$ cat config.mk
export PLATFORM = ihp-sg13g2
export DESIGN_NAME = seven_seg_scanner_flat
export DESIGN_NICKNAME = d
export VERILOG_FILES = /design/src/rtl/vm_display_pkg.sv /design/src/rtl/seven_seg_scanner_if.sv /design/src/rtl/scan_timer.sv /design/src/rtl/seven_seg_scanner.sv /design/src/flat_wrapper.sv
export SDC_FILE = /design/constraint.sdc
export NUM_CORES = 1
export LEC_CHECK = 0
export ABC_AREA = 1
export BUFFER_PORTS_ARGS = -buffer_cell sg13g2_buf_2
export CAP_MARGIN = 30
export CORE_MARGIN = 35
export CORE_UTILIZATION = 60
export DETAILED_ROUTE_END_ITERATION = 12
export PLACE_DENSITY = 0.87
export SLEW_MARGIN = 15
export SYNTH_ARGS = -nofsm -noshare
export SYNTH_HDL_FRONTEND = slang
export SYNTH_SLANG_ARGS = --single-unit
$ cat constraint.sdc
create_clock -name clk -period 2.6 [get_ports clk]
set_input_delay 0.13 -clock clk [delete_from_list [all_inputs] [get_ports clk]]
set_output_delay 0.13 -clock clk [all_outputs]
set_load 0.01 [all_outputs]
$ cat src/rtl/vm_display_pkg.sv
// rtl/vm_display_pkg.sv - shared constants for the vending machine seven-segment display path
package vm_display_pkg;

  localparam int NUM_DIGITS  = 4;
  localparam int DIGIT_W     = 8;
  localparam int SEG_W       = 7;
  localparam int DIGIT_IDX_W = 2;
  localparam int BUS_W       = NUM_DIGITS * DIGIT_W;

  localparam logic [SEG_W-1:0]      SEG_BLANK = 7'h7F;
  localparam logic [NUM_DIGITS-1:0] AN_OFF    = 4'hF;

  // Active-high segment patterns (g..a) used by the producer of board7SD
  localparam logic [SEG_W-1:0] HEX_0 = 7'h3F;
  localparam logic [SEG_W-1:0] HEX_1 = 7'h06;
  localparam logic [SEG_W-1:0] HEX_2 = 7'h5B;
  localparam logic [SEG_W-1:0] HEX_3 = 7'h4F;
  localparam logic [SEG_W-1:0] HEX_4 = 7'h66;
  localparam logic [SEG_W-1:0] HEX_5 = 7'h6D;
  localparam logic [SEG_W-1:0] HEX_6 = 7'h7D;
  localparam logic [SEG_W-1:0] HEX_7 = 7'h07;
  localparam logic [SEG_W-1:0] HEX_8 = 7'h7F;
  localparam logic [SEG_W-1:0] HEX_9 = 7'h6F;
  localparam logic [SEG_W-1:0] HEX_A = 7'h77;
  localparam logic [SEG_W-1:0] HEX_B = 7'h7C;
  localparam logic [SEG_W-1:0] HEX_C = 7'h39;
  localparam logic [SEG_W-1:0] HEX_D = 7'h5E;
  localparam logic [SEG_W-1:0] HEX_E = 7'h79;
  localparam logic [SEG_W-1:0] HEX_F = 7'h71;

  // Nibble to active-high segment pattern
  function automatic logic [SEG_W-1:0] hex_to_seg(input logic [3:0] nib);
    case (nib)
      4'h0: return HEX_0;
      4'h1: return HEX_1;
      4'h2: return HEX_2;
      4'h3: return HEX_3;
      4'h4: return HEX_4;
      4'h5: return HEX_5;
      4'h6: return HEX_6;
      4'h7: return HEX_7;
      4'h8: return HEX_8;
      4'h9: return HEX_9;
      4'hA: return HEX_A;
      4'hB: return HEX_B;
      4'hC: return HEX_C;
      4'hD: return HEX_D;
      4'hE: return HEX_E;
      default: return HEX_F;
    endcase
  endfunction

endpackage

$ cat src/rtl/seven_seg_scanner_if.sv
// rtl/seven_seg_scanner_if.sv - digit bus in, multiplexed display drive out (brightness port with SEG_DIMMING_EN)
interface seven_seg_scanner_if;
  import vm_display_pkg::*;

  logic                  en;
  logic [BUS_W-1:0]      board7SD;
  logic [NUM_DIGITS-1:0] an;
  logic [SEG_W-1:0]      seg;
  logic                  dp;
  logic                  frame_tick;
`ifdef SEG_DIMMING_EN
  logic [3:0]            brightness;
`endif

  // master: the side producing board7SD; slave: the scanner
  modport master (
    output en,
    output board7SD,
`ifdef SEG_DIMMING_EN
    output brightness,
`endif
    input  an,
    input  seg,
    input  dp,
    input  frame_tick
  );

  modport slave (
    input  en,
    input  board7SD,
`ifdef SEG_DIMMING_EN
    input  brightness,
`endif
    output an,
    output seg,
    output dp,
    output frame_tick
  );

endinterface

$ cat src/rtl/scan_timer.sv
// rtl/scan_timer.sv - slot counter, digit index and blank/drive phase for the display scanner
module scan_timer
  import vm_display_pkg::*;
#(
  parameter int REFRESH_DIV  = 100000,
  parameter int BLANK_CYCLES = 2000
) (
  input  logic                   clk,
  input  logic                   rst,
  input  logic                   en_i,
  output logic [DIGIT_IDX_W-1:0] digit_o,
  output logic                   in_blank_o,
  output logic                   frame_start_o
);

  localparam int CNT_W = $clog2(REFRESH_DIV);
  localparam logic [CNT_W-1:0] CNT_LAST  = CNT_W'(REFRESH_DIV - 1);
  localparam logic [CNT_W-1:0] BLANK_END = CNT_W'(BLANK_CYCLES);

  logic [CNT_W-1:0]       cnt_q, cnt_d;
  logic [DIGIT_IDX_W-1:0] digit_q, digit_d;

  // Advance cnt every cycle; terminal count wraps it and steps the digit. Disabled parks at (0,0).
  always_comb begin
    cnt_d   = cnt_q;
    digit_d = digit_q;
    if (!en_i) begin
      cnt_d   = '0;
      digit_d = '0;
    end else if (cnt_q == CNT_LAST) begin
      cnt_d   = '0;
      digit_d = digit_q + DIGIT_IDX_W'(1);
    end else begin
      cnt_d   = cnt_q + CNT_W'(1);
    end
  end

  // State registers
  always_ff @(posedge clk or posedge rst) begin
    if (rst) begin
      cnt_q   <= '0;
      digit_q <= '0;
    end else begin
      cnt_q   <= cnt_d;
      digit_q <= digit_d;
    end
  end

  assign digit_o       = digit_q;
  assign in_blank_o    = (cnt_q < BLANK_END);
  assign frame_start_o = en_i && (digit_q == '0) && (cnt_q == '0);

endmodule

$ cat src/rtl/seven_seg_scanner.sv
// rtl/seven_seg_scanner.sv - frame-snapshotting 4-digit common-anode scanner (optional PWM dimming via SEG_DIMMING_EN)
module seven_seg_scanner
  import vm_display_pkg::*;
#(
  parameter int REFRESH_DIV  = 100000,
  parameter int BLANK_CYCLES = 2000
) (
  input  logic               clk,
  input  logic               rst,
  seven_seg_scanner_if.slave dsp
);

  logic [DIGIT_IDX_W-1:0] digit;
  logic                   in_blank;
  logic                   frame_start;

  scan_timer #(
    .REFRESH_DIV  (REFRESH_DIV),
    .BLANK_CYCLES (BLANK_CYCLES)
  ) u_scan_timer (
    .clk           (clk),
    .rst           (rst),
    .en_i          (dsp.en),
    .digit_o       (digit),
    .in_blank_o    (in_blank),
    .frame_start_o (frame_start)
  );

  logic [BUS_W-1:0]      snap_q, snap_d;
  logic [NUM_DIGITS-1:0] an_q, an_d;
  logic [SEG_W-1:0]      seg_q, seg_d;
  logic                  dp_q, dp_d;
  logic                  frame_tick_q, frame_tick_d;
  logic [DIGIT_W-1:0]    cur_byte;
  logic                  lit;

`ifdef SEG_DIMMING_EN
  logic [3:0] pwm_q, pwm_d;
  logic [3:0] bright_q, bright_d;

  // Free-running 0..14 PWM phase; brightness is latched with the frame snapshot
  always_comb begin
    pwm_d    = (pwm_q == 4'd14) ? 4'd0 : pwm_q + 4'd1;
    bright_d = frame_start ? dsp.brightness : bright_q;
    lit      = (pwm_q < bright_q);
  end

  // PWM and brightness registers
  always_ff @(posedge clk or posedge rst) begin
    if (rst) begin
      pwm_q    <= '0;
      bright_q <= '0;
    end else begin
      pwm_q    <= pwm_d;
      bright_q <= bright_d;
    end
  end
`else
  assign lit = 1'b1;
`endif

  assign cur_byte = snap_q[{digit, 3'b000} +: DIGIT_W];

  // Next display drive: blank unless enabled, past the blanking gap and lit
  always_comb begin
    snap_d       = frame_start ? dsp.board7SD : snap_q;
    frame_tick_d = frame_start;
    an_d         = AN_OFF;
    seg_d        = SEG_BLANK;
    dp_d         = 1'b1;
    if (dsp.en && !in_blank && lit) begin
      an_d  = ~(NUM_DIGITS'(1) << digit);
      seg_d = ~cur_byte[SEG_W-1:0];
      dp_d  = ~cur_byte[DIGIT_W-1];
    end
  end

  // Snapshot and registered outputs; reset blanks the display at once
  always_ff @(posedge clk or posedge rst) begin
    if (rst) begin
      snap_q       <= '0;
      an_q         <= AN_OFF;
      seg_q        <= SEG_BLANK;
      dp_q         <= 1'b1;
      frame_tick_q <= 1'b0;
    end else begin
      snap_q       <= snap_d;
      an_q         <= an_d;
      seg_q        <= seg_d;
      dp_q         <= dp_d;
      frame_tick_q <= frame_tick_d;
    end
  end

  assign dsp.an         = an_q;
  assign dsp.seg        = seg_q;
  assign dsp.dp         = dp_q;
  assign dsp.frame_tick = frame_tick_q;

endmodule

$ cat src/flat_wrapper.sv
// flat-port wrapper written by rule: the top's interface ports become plain ports
module seven_seg_scanner_flat import vm_display_pkg::*;
#(
  parameter int REFRESH_DIV  = 100000,
  parameter int BLANK_CYCLES = 2000
)
  (clk, rst, dsp_en, dsp_board7SD, dsp_an, dsp_seg, dsp_dp, dsp_frame_tick);
  seven_seg_scanner_if dsp_i ();
  input  logic clk;
  input  logic rst;
  input wire logic [$bits(dsp_i.en)-1:0] dsp_en;
  input wire logic [$bits(dsp_i.board7SD)-1:0] dsp_board7SD;
  output wire logic [$bits(dsp_i.an)-1:0] dsp_an;
  output wire logic [$bits(dsp_i.seg)-1:0] dsp_seg;
  output wire logic [$bits(dsp_i.dp)-1:0] dsp_dp;
  output wire logic [$bits(dsp_i.frame_tick)-1:0] dsp_frame_tick;
  assign dsp_i.en = dsp_en;
  assign dsp_i.board7SD = dsp_board7SD;
  assign dsp_an = dsp_i.an;
  assign dsp_seg = dsp_i.seg;
  assign dsp_dp = dsp_i.dp;
  assign dsp_frame_tick = dsp_i.frame_tick;
  seven_seg_scanner #(.REFRESH_DIV(REFRESH_DIV), .BLANK_CYCLES(BLANK_CYCLES)) u_core (.clk(clk), .rst(rst), .dsp(dsp_i));
endmodule
# --- Word-level counts from Yosys, hierarchy flattened ---
# Cells that the tools add are included.
totals:
  inputBits: 35
  regBits: 64
  mem_count: 0
  mem_bits_rw: 0
  latch_bits: 0
  out_inout_bits: 13
  romBits: 0
  word_cells: 30
op_classes:
  n_reduce_logical: 6
  eq_ne: 2
  n_lt_le_gt_ge: 1
  muxes: 7
  n_div: 0
  shifts: 2
  addsub: 2
  bitwise_logic: 3
  mul: 0
op_table:
  columns: ["cell", "n"]
  rows:
  - ["$mux 17", 2]
  - ["$shiftx 32x6->8", 1]
  - ["$add 17x1->17 const B", 1]
  - ["$eq 17x17->1 const B", 1]
  - ["$logic_not 17->1", 1]
  - ["$lt 17x11->1 const B", 1]
  - ["$mux 7", 1]
  - ["$not 7->7", 1]
  - ["$mux 2", 2]
  - ["$mux 4", 1]
  - ["$not 4->4", 1]
  - ["$shl 1x2->4 const A", 1]
  - ["$logic_and 1x1->1", 3]
  - ["$add 2x1->2 const B", 1]
  - ["$logic_not 2->1", 1]
  - ["$ne 2x1->1 const B", 1]
  - ["$logic_not 1->1", 1]
  - ["$mux 1", 1]
  - ["$not 1->1", 1]

# --- Depth between registers and ports, before layout ---
# Gate-level depths: netlist of the first run.
logic_depth:
  ltp_word: 4
  depth_mapped: 9
  mapped_depth_nobuf: 9

# --- Modules after synthesis ---
# From an unflattened synthesis of the first run, not the netlist that was laid out.
unflattened:
  hier_cells: 280
  hier_area_um2: 5338.0
by_module_without_submodules:
  columns: ["mod", "instances", "area_each_um2", "cells_per_inst"]
  rows:
  - ["seven_seg_scanner", 1, 3648.8, 171]
  - ["scan_timer", 1, 1689.2, 109]

# --- Worst setup path after synthesis of the first run ---
# OpenSTA, ideal clock, no wires.
synth_timing:
  path_kind: "register -> register"
  from: "register u_core.u_scan_timer.cnt_q[0]"
  to: "register u_core.u_scan_timer.cnt_q[16]"
  arrival_ns: 0.957
  setup_slack_ns: 1.524
  t_required_ns: 2.480
  stages_incl_launch_ff: 8
  period_less_slack_ns: 1.076
  setup_time_ns: 0.120
  n_path_buf: 0
  cell_sequence: "dfrbpq_1 -> nand2_2 -> nor3_2 -> nand4_1 -> nor3_2 -> nand3_1 -> nand2_1 -> nor2b_2"
synth_between:
  elab_chain_len: 3
  word_cells_on_any_way: 4
  cone_classes: "add/sub: 1; eq/ne: 1; mux: 2"
synth_lines:
  columns: ["item", "line_no", "rtl"]
  rows:
  - ["start: declaration", "scan_timer.sv:20", "logic [CNT_W-1:0] cnt_q, cnt_d;"]
  - ["start signal: assignment", "scan_timer.sv:44", "cnt_q <= cnt_d;"]
  - ["$add 17x1->17 / $eq 17x17->1 (equally long branches)", "scan_timer.sv:34, scan_timer.sv:30", null]
  - ["$mux 17 (*)", "scan_timer.sv:30", "end else if (cnt_q == CNT_LAST) begin"]
  - ["$mux 17 (*)", "scan_timer.sv:27", "if (!en_i) begin"]
  - ["named net u_core.u_scan_timer.cnt_d[16]", "scan_timer.sv:20", null]
# Mark *: on every way through the listed nets, which the timed path passes. The rest lies on a longest branch.
# A chain may end at the register's enable or synchronous reset.

# --- Final worst setup path of the first run ---
layout_timing:
  from: "register u_core.u_scan_timer.digit_q[1] (netlist: u_core.u_scan_timer.digit_o[1])"
  to: "register u_core.snap_q[18]"
layout_between:
  elab_chain_len: 3
layout_lines:
  columns: ["item", "line_no", "rtl"]
  rows:
  - ["start: declaration", "scan_timer.sv:21", "logic [DIGIT_IDX_W-1:0] digit_q, digit_d;"]
  - ["start signal: assignment", "scan_timer.sv:45", "digit_q <= digit_d;"]
  - ["$logic_not 2->1", "scan_timer.sv:51", "assign frame_start_o = en_i && (digit_q == '0) && (cnt_q == '0);"]
  - ["$logic_and 1x1->1 (2 in series)", "scan_timer.sv:51", null]
  - ["end signal: assignment", "seven_seg_scanner.sv:87", "snap_q <= snap_d;"]
  - ["end: declaration", "seven_seg_scanner.sv:29", "logic [BUS_W-1:0] snap_q, snap_d;"]
# No other way between the ends.

==> results of run 1 <==
-- layout by cell type (no fill, tap or decap) --
| cell | count |
|---|---|
| nand2b_1 | 1 |
| nor2b_1 | 3 |
| nor2b_2 | 1 |
| nand3_1 | 5 |
| inv_2 | 2 |
| nor3_2 | 3 |
| buf_1 | 20 |
| nand2_2 | 2 |
| inv_1 | 36 |
| nand4_1 | 4 |
| buf_8 | 16 |
| o21ai_1 | 1 |
| nand2b_2 | 1 |
| a22oi_1 | 16 |
| a21oi_1 | 13 |
| nor2_1 | 26 |
| buf_2 | 47 |
| dlygate4sd3_1 | 32 |
| nand2_1 | 15 |
| nor3_1 | 15 |
| mux2_1 | 32 |
| nor4_1 | 3 |
| buf_4 | 1 |
| dfrbpq_1 | 64 |
| nor4_2 | 1 |
-- stage by stage --
step | worst slack [ps] | cell area [µm²] | util | power [µW]
2_1_floorplan | 1140 | 4990 | - | 1830
3_3_place_gp | 1040 | 5510 | 0.699 | 1900
3_5_place_dp | 969 | 5510 | 0.699 | 1910
4_1_cts | 924 | 6340 | 0.804 | 2660
5_1_grt | 743 | 6420 | 0.815 | 2760
6_report | 847 | 6420 | 0.815 | 2690
-- area by class of cell --
cell class | count | area, µm²
fill | 250 | 1460
timing repair buffer | 99 | 1090
sequential | 64 | 3140
multi-input combinational | 142 | 1590
inverter | 38 | 210
clock buffer | 17 | 392
-- flip-flops by register name (all words and copies together), names as in the netlist --
register,flops
u_core.dsp.an,4
u_core.dsp.dp,1
u_core.dsp.frame_tick,1
u_core.dsp.seg,7
u_core.snap_q,32
u_core.u_scan_timer.cnt_q,17
u_core.u_scan_timer.digit_o,2
-- worst paths after layout --
kind,startpoint,end,depth (start not counted)
setup / recovery,u_core.u_scan_timer.digit_o[1],u_core.snap_q[18],7
hold / removal,dsp_board7SD[23],u_core.snap_q[23],2
setup reg to reg,u_core.u_scan_timer.digit_o[1],u_core.snap_q[18],7
hold reg to reg,u_core.u_scan_timer.cnt_q[0],u_core.u_scan_timer.cnt_q[0],1
max in group asynchronous,rst,u_core.dsp.seg[2],5
min in group asynchronous,rst,u_core.u_scan_timer.cnt_q[10],2
-- power groups by stage --
stage | Sequential [µW] | Combinational (µW) | Clock, µW
finish | 1690 | 271 | 732
global route | 1700 | 292 | 774
floorplan | 1660 | 171 | 0
detailed placement | 1690 | 222 | 0
global placement | 1680 | 211 | 0
CTS | 1680 | 251 | 725
-- cell families after synthesis --
kind of cell	after synthesis	share of synthesized area
compound gates	30	0.0602
buf+inv	44	0.0524
simple gates	80	0.143
flops	64	0.628
mux	32	0.116
-- metal layers --
| layer | part of all wire | global-route usage | vias to the layer above |
|---|---|---|---|
| Metal1 | - | - | 1117 |
| Metal2 | 0.54 | 0.165 | 1094 |
| Metal3 | 0.40 | 0.0877 | 121 |
| Metal4 | 0.051 | 0 | 0 |
| Metal5 | 0 | 0 | - |
-- worst register-to-register path, stage by stage (launching register included) --
cell	delay, ps
dfrbpq_1	210
inv_1	70
nand4_1	110
nor4_1	160
nand3_1	430
buf_1	250
buf_1	210
mux2_1	180
==> metrics, run 1 <==
status finished, violations left; failing checks fanout limit; Final nets 397; register area share after synthesis 0.628; synth cell count leaders dfrbpq_1 (64), inv_1 (36), mux2_1 (32); antenna violations before repair 0; slowest cell on the critical path nand3_1; internal power 2230 µW; Post-CTS Setup Bufs 0; first-pass GRT wire length 17.4 mm; Final min period 1750 ps; CTS tree built; Warnings, synthesis 1; dominant synthesized flop cell dfrbpq_1; max cap viols 0; Finish-stage setup viols 0; Sw Ratio 0.172; largest net degree at the start of global routing 17; full die area 26000 µm²; P_sw 462 µW; tapcell count 0; most common cell in the netlist dfrbpq_1; syn nets 285; Routed Metal3 length 4.73 mm; flop2flop setup slack 850 ps; max-fanout violation count 1; Std-Cell Rows 23; Root Buffer buf_4; Slew Limit Headroom 0.823; Slew @ Worst Pin 445 ps; clock buffer depth 2; Yosys top cell by area dfrbpq_1; Pwr per Cell Area 419 nW/µm²; Max VDD drop 4400 µV; crit path buf inv count 3; Fin. Hold Viols 0; vias in the first global route 2348; CTS clock-pin slew for the worst setup and hold paths 30 ps; P_leak 0.151 µW; routed vias/inst 6.48; worst min path class input port to flip-flop; PostCTS Resize Cnt 0; Vias 2332; Die X-Extent 161 µm; fmax 570 MHz; Clk network pwr share 0.272; crit-path most repeated cell buf_1; crit-path max FO 8; CTS sink cnt 64; crit-path cells inv_1 -> nand4_1 -> nor4_1 -> nand3_1 -> buf_1 -> buf_1 -> mux2_1; Seq pwr share 0.627; Top delay family on crit path simple AND/OR/NAND/NOR gates; Starting Density 0.633; crit start category flip-flop; largest cells by area after synthesis dfrbpq_1 (63%), mux2_1 (12%), inv_1 (3.9%), nor2_1 (3.8%), a22oi_1 (3.5%); WL/cell 32.5 µm; Metal4 WL post-DR 596 µm; # hold bufs at CTS 27; Post-Route Skew 5.92 ps; period utilisation layout 0.674; Post-Route Setup TNS 0 ps; # IOs 48; CP arrival 1960 ps; Max Transition Viols Final 0; first drt pass iteration count 4; GR Overflow Total 0; Yosys cell types 22; die height 161 µm; post-detailed-routing wire length 11.7 mm; final instance count without filler cells 360; Worst path max stage delay 430 ps; share of layout cells above drive strength 1 0.206; htree depth 4; cts bufs inserted 17; worst skew pair latency 340 ps; synthesis-to-layout area growth 28.8%; area share of the largest cell type after synthesis 0.628; Ant. Diodes 0; dpl hpwl 7.30 mm; Min Hold Slack 17.1 ps; Cell Area, Synth 4990 µm²; wl on Metal2 6.37 mm; DRC 0; Mapped Cells 250; RD Place Congestion 0.502; RSZ-0062 raised after global routing no; combinational share of power 0.101; Syn Area/Cell 20.0 µm²; type of element capturing the critical path flip-flop; Inst Count DP 311; DRT antenna net count 0; kind of critical path flip-flop to flip-flop; Seq cells post-synth 64; core footprint 7890 µm²; IO Port Bufs 47; Iter 0 DRT Violations 271; Total GRT Usage 0.0611; WP data required 2810 ps
Note: power is estimated with default switching activity, not from simulation.
==> inputs of run 2 (changes only) <==
ABC_AREA = 0   (was 1)
CORE_UTILIZATION = 50   (was 60)
PLACE_DENSITY = 0.77   (was 0.87)
clock period = 1.6 ns   (was 2.6 ns; I/O delays follow)
==> metrics, run 2 <==
status finished, violations left; failing checks fanout limit; Seq cells post-synth 64; most common cell in the netlist dfrbpq_1; fmax 711 MHz; Worst Reg-to-Reg Cells 5; WL/cell 28.1 µm; Final nets 376; worst r2r src u_core.u_scan_timer.cnt_q[12]; Yosys top cell by area dfrbpq_1; Die X-Extent 172 µm; Cell Area, Synth 5210 µm²; crit-path max FO 8; max-fanout violation count 1; Root Buffer buf_4; Total GRT Usage 0.0448; most common cell after layout, fill and taps aside dfrbpq_1; worst skew pair latency 330 ps; # hold bufs at CTS 33; CTS clock-pin slew for the worst setup and hold paths 30 ps; Fin. Hold Viols 0; DRT antenna net count 0; Post-Route Setup TNS 0 ps; clock buffer depth 2; IO Port Bufs 47; worst min path class input port to async pin; CP arrival 1620 ps; Pwr per Cell Area 608 nW/µm²; kind of critical path flip-flop to flip-flop; Inst Count DP 289; Metal4 WL post-DR 168 µm; Slew @ Worst Pin 396 ps; Min Hold Slack 80.5 ps; Iter 0 DRT Violations 79; Std-Cell Rows 26; final instance count without filler cells 339; Max VDD drop 5220 µV; share of layout cells above drive strength 1 0.212; largest net degree at the start of global routing 17; max cap viols 0; Slew Limit Headroom 0.842; period utilisation layout 0.879; RD Place Congestion 0.509; Ant. Diodes 0; wl on Metal2 5.42 mm; dominant synthesized flop cell dfrbpq_1; crit start category flip-flop; Yosys cell types 27; core footprint 10000 µm²; Biggest register u_core.snap_q; reg2reg end u_core.snap_q[24]; tapcell count 0; full die area 29600 µm²; slowest cell on the critical path nor3_2; vias in the first global route 2109; first drt pass iteration count 4; # IOs 48; RSZ-0062 raised after global routing no; P_leak 0.262 µW; antenna violations before repair 0; register area share after synthesis 0.601; synth cell count leaders dfrbpq_1 (64), mux2_1 (32), inv_1 (19); Worst path max stage delay 250 ps; CTS sink cnt 64; Finish-stage setup viols 0; WP data required 1810 ps; Mapped Cells 226; GR Overflow Total 0; Routed Metal3 length 3.95 mm; first-pass GRT wire length 14.3 mm; type of element capturing the critical path flip-flop; area share of the largest cell type after synthesis 0.601; Post-CTS Setup Bufs 0; Syn Area/Cell 23.1 µm²; Starting Density 0.521; Max Transition Viols Final 0; routed vias/inst 5.96; flop2flop setup slack 190 ps; syn nets 261; synthesis-to-layout area growth 27.3%; DRC 0; post-detailed-routing wire length 9.53 mm; PostCTS Resize Cnt 0; post-layout power 4040 µW; Post-Route Skew 4.08 ps; htree depth 4; dpl hpwl 7.04 mm; Final min period 1410 ps; die height 172 µm; commonest non-fill, non-tap cells in the layout dfrbpq_1 (64), buf_2 (49), dlygate4sd3_1 (33), mux2_1 (32), buf_1 (22); largest cells by area after synthesis dfrbpq_1 (60%), mux2_1 (11%), mux4_1 (5.8%), nor2_1 (2.5%), inv_1 (2.0%); number of flip-flops in the largest register 32; Warnings, synthesis 1; DP Area 5710 µm²; Vias 2022; CTS tree built; cts bufs inserted 17; crit-path cells or4_1 -> or3_2 -> nor3_2 -> buf_2 -> mux2_1; post-route cell area 6640 µm²
## run 2: cell count changes after synthesis, sizes merged, moves of 4 or more
| cell | change |
|---|---|
| o21ai | +4 |
| xnor2 | +7 |
| nor2b | +5 |
| xor2 | +5 |
| inv | -19 |
| a21oi | -9 |
| nor3 | -9 |
| a22oi | -16 |
| nand2 | -9 |
| nor2 | -8 |
| mux4 | +8 |
## run 2: critical path: cells and delay by family (launching register included)
kind,cells,cell delay (ps)
multiplexers,1,190
flip-flops,1,210
AND/OR/NAND/NOR,3,660
buffers and inverters,1,230
## run 2: metal layers
layer   vias up  global-route usage  share of wire
Metal1     1078                   -              -
Metal2      905               0.117           0.57
Metal3       39              0.0673           0.41
Metal4        0                   0          0.018
Metal5        -                   0              0
## run 2: worst max path at each step
stage	slack [ps]	cells past startpoint	startpoint	endpoint
floorplan	190	1	rst	u_core.dsp.an[0]
global placement	210	5	u_core.u_scan_timer.cnt_q[12]	u_core.snap_q[15]
detailed placement	200	5	u_core.u_scan_timer.cnt_q[12]	u_core.snap_q[24]
CTS	190	5	u_core.u_scan_timer.cnt_q[12]	u_core.snap_q[2]
global route	100	5	u_core.u_scan_timer.cnt_q[2]	u_core.snap_q[8]
finish	190	5	u_core.u_scan_timer.cnt_q[12]	u_core.snap_q[24]
## run 2: cell families (layout without fill, tap and decap cells)
group / Yosys count / count (layout) / synth area share
buf+inv: 27 / 140 / 0.0407
xor+xnor: 12 / 12 / 0.0334
flops: 64 / 64 / 0.601
simple gates: 72 / 72 / 0.132
mux: 42 / 42 / 0.177
compound gates: 9 / 9 / 0.0157
## run 2: report_power, final
| group | switching (µW) | internal (µW) |
|---|---|---|
| Combinational | 98.7 | 258 |
| Sequential | 80.9 | 2430 |
| Clock | 417 | 751 |
## run 2: area by class of cell
class                      instances  area, µm²
fill                             448       3360
sequential                        64       3140
multi-input combinational        135       1870
timing repair buffer             104       1140
clock buffer                      17        392
inverter                          19        103
## run 2: per-stage QoR
step	setup slack, ps	util
final	193	0.664
after global routing	95.6	0.664
after CTS	187	0.664
after detailed placement	196	0.571
after global placement	214	0.571
after floorplan	191	-
==> inputs of run 3 (changes only) <==
CORE_UTILIZATION = 56   (was 50)
PLACE_DENSITY = 0.81   (was 0.77)
clock period = 1.3 ns   (was 1.6 ns; I/O delays follow)
==> metrics, run 3 (synthesis gave the netlist of run 2 again) <==
Multi-input gate area 1870 µm²; Vias 2101; crit-path cells or4_1 -> or3_2 -> nor3_2 -> buf_8 -> buf_1 -> mux2_1; share of layout cells above drive strength 1 0.228; Finish-stage setup viols 0; CP arrival 1440 ps; htree depth 4; full die area 27700 µm²; Final min period 1240 ps; P_leak 0.182 µW; first-pass GRT wire length 15.5 mm; worst skew pair latency 330 ps; worst min path class input port to flip-flop; post-route cell area 6810 µm²; tapcell count 0; crit-path max FO 8; GR Overflow Total 0; Final nets 388; number of flip-flops in the largest register 32; core footprint 8710 µm²; CTS sink cnt 64; Worst path max stage delay 200 ps; Ant. Diodes 0; Starting Density 0.599; synthesis-to-layout area growth 30.5%; DRT antenna net count 0; fmax 808 MHz; # IOs 48; DP Area 5820 µm²; status finished, violations left; WP data required 1500 ps; kind of critical path flip-flop to flip-flop; Seq. cell area 3140 µm²; cts bufs inserted 17; CTS clock-pin slew for the worst setup and hold paths 30 ps; slowest cell on the critical path dfrbpq_2; Post-Route Skew 5.46 ps; Root Buffer buf_4; crit start category flip-flop; vias in the first global route 2198; Die X-Extent 166 µm; Max VDD drop 6200 µV; Iter 0 DRT Violations 147; RD Place Congestion 0.508; failing checks fanout limit; crit path buf inv count 2; period utilisation layout 0.952; RSZ-0062 raised after global routing no; Max Transition Viols Final 0; CTS tree built; Std-Cell Rows 24; first drt pass iteration count 4; largest net degree at the start of global routing 17; Pwr per Cell Area 738 nW/µm²; Top delay family on crit path simple AND/OR/NAND/NOR gates; Slew Limit Headroom 0.830; IO Port Bufs 47; max-fanout violation count 1; Fin. Hold Viols 0; dpl hpwl 6.97 mm; die height 166 µm; Post-Route Setup TNS 0 ps; antenna violations before repair 0; routed vias/inst 5.99; clock buffer depth 2; max cap viols 0; type of element capturing the critical path flip-flop; commonest non-fill, non-tap cells in the layout dfrbpq_1 (63), buf_2 (50), dlygate4sd3_1 (34), mux2_1 (32), buf_1 (27); Total GRT Usage 0.0507; most common cell after layout, fill and taps aside dfrbpq_1; Biggest register u_core.snap_q; post-detailed-routing wire length 10.4 mm; Min Hold Slack 289 ps; fillers 306; Slew @ Worst Pin 427 ps; DRC 0; WL/cell 29.6 µm
run 3: worst paths after layout:
kind	slack (ps)	cells past startpoint	to	from
min in group asynchronous	390	3	u_core.u_scan_timer.cnt_q[14]	rst
worst max register to register	60	6	u_core.snap_q[28]	u_core.u_scan_timer.cnt_q[11]
worst max-delay path	60	6	u_core.snap_q[28]	u_core.u_scan_timer.cnt_q[11]
worst min-delay path	290	3	u_core.snap_q[3]	dsp_board7SD[3]
max in group asynchronous	460	5	u_core.snap_q[27]	rst
worst min register to register	300	1	u_core.dsp.an[0]	u_core.u_scan_timer.digit_o[0]
run 3: power breakdown:
group | internal (µW) | switching [µW] | total (µW)
combinational | 340 | 131 | 472
clock | 924 | 523 | 1450
sequential | 2990 | 110 | 3100
run 3: worst min-delay path, delay by kind of cell:
kind                   cells  cell delay, ps
multiplexers               1              80
buffers and inverters      2             410
run 3: timing repair:
action | CTS | global route
setup buffers | 0 | 5
endpoints found under the hold margin | 36 | 0
endpoints found under the setup margin | 0 | 9
hold buffers | 34 | 0
gates resized for setup | 0 | 1
run 3: routing by layer:
metal,GRT usage,vias to the layer above,wire length (µm),share of wire
Metal1,-,1097,-,-
Metal2,0.136,942,5890,0.57
Metal3,0.0711,60,4100,0.39
Metal4,0.00281,2,402,0.039
Metal5,0,-,6,0.00058
run 3: final cells by class:
type	instances	area share
flip-flops and latches	64	0.461
multi-input cells	135	0.274
repair buffers	116	0.192
clock buffers	17	0.0576
inverters	19	0.0155
run 3: through the flow:
step	util	instances	worst slack, ps	total power [µW]
floorplan	-	226	49.5	3380
global placement	0.668	295	89.4	3490
detailed placement	0.668	295	71.3	3510
CTS	0.777	346	60.9	5010
global route	0.781	351	5.30	5160
finish	0.781	351	62.0	5020
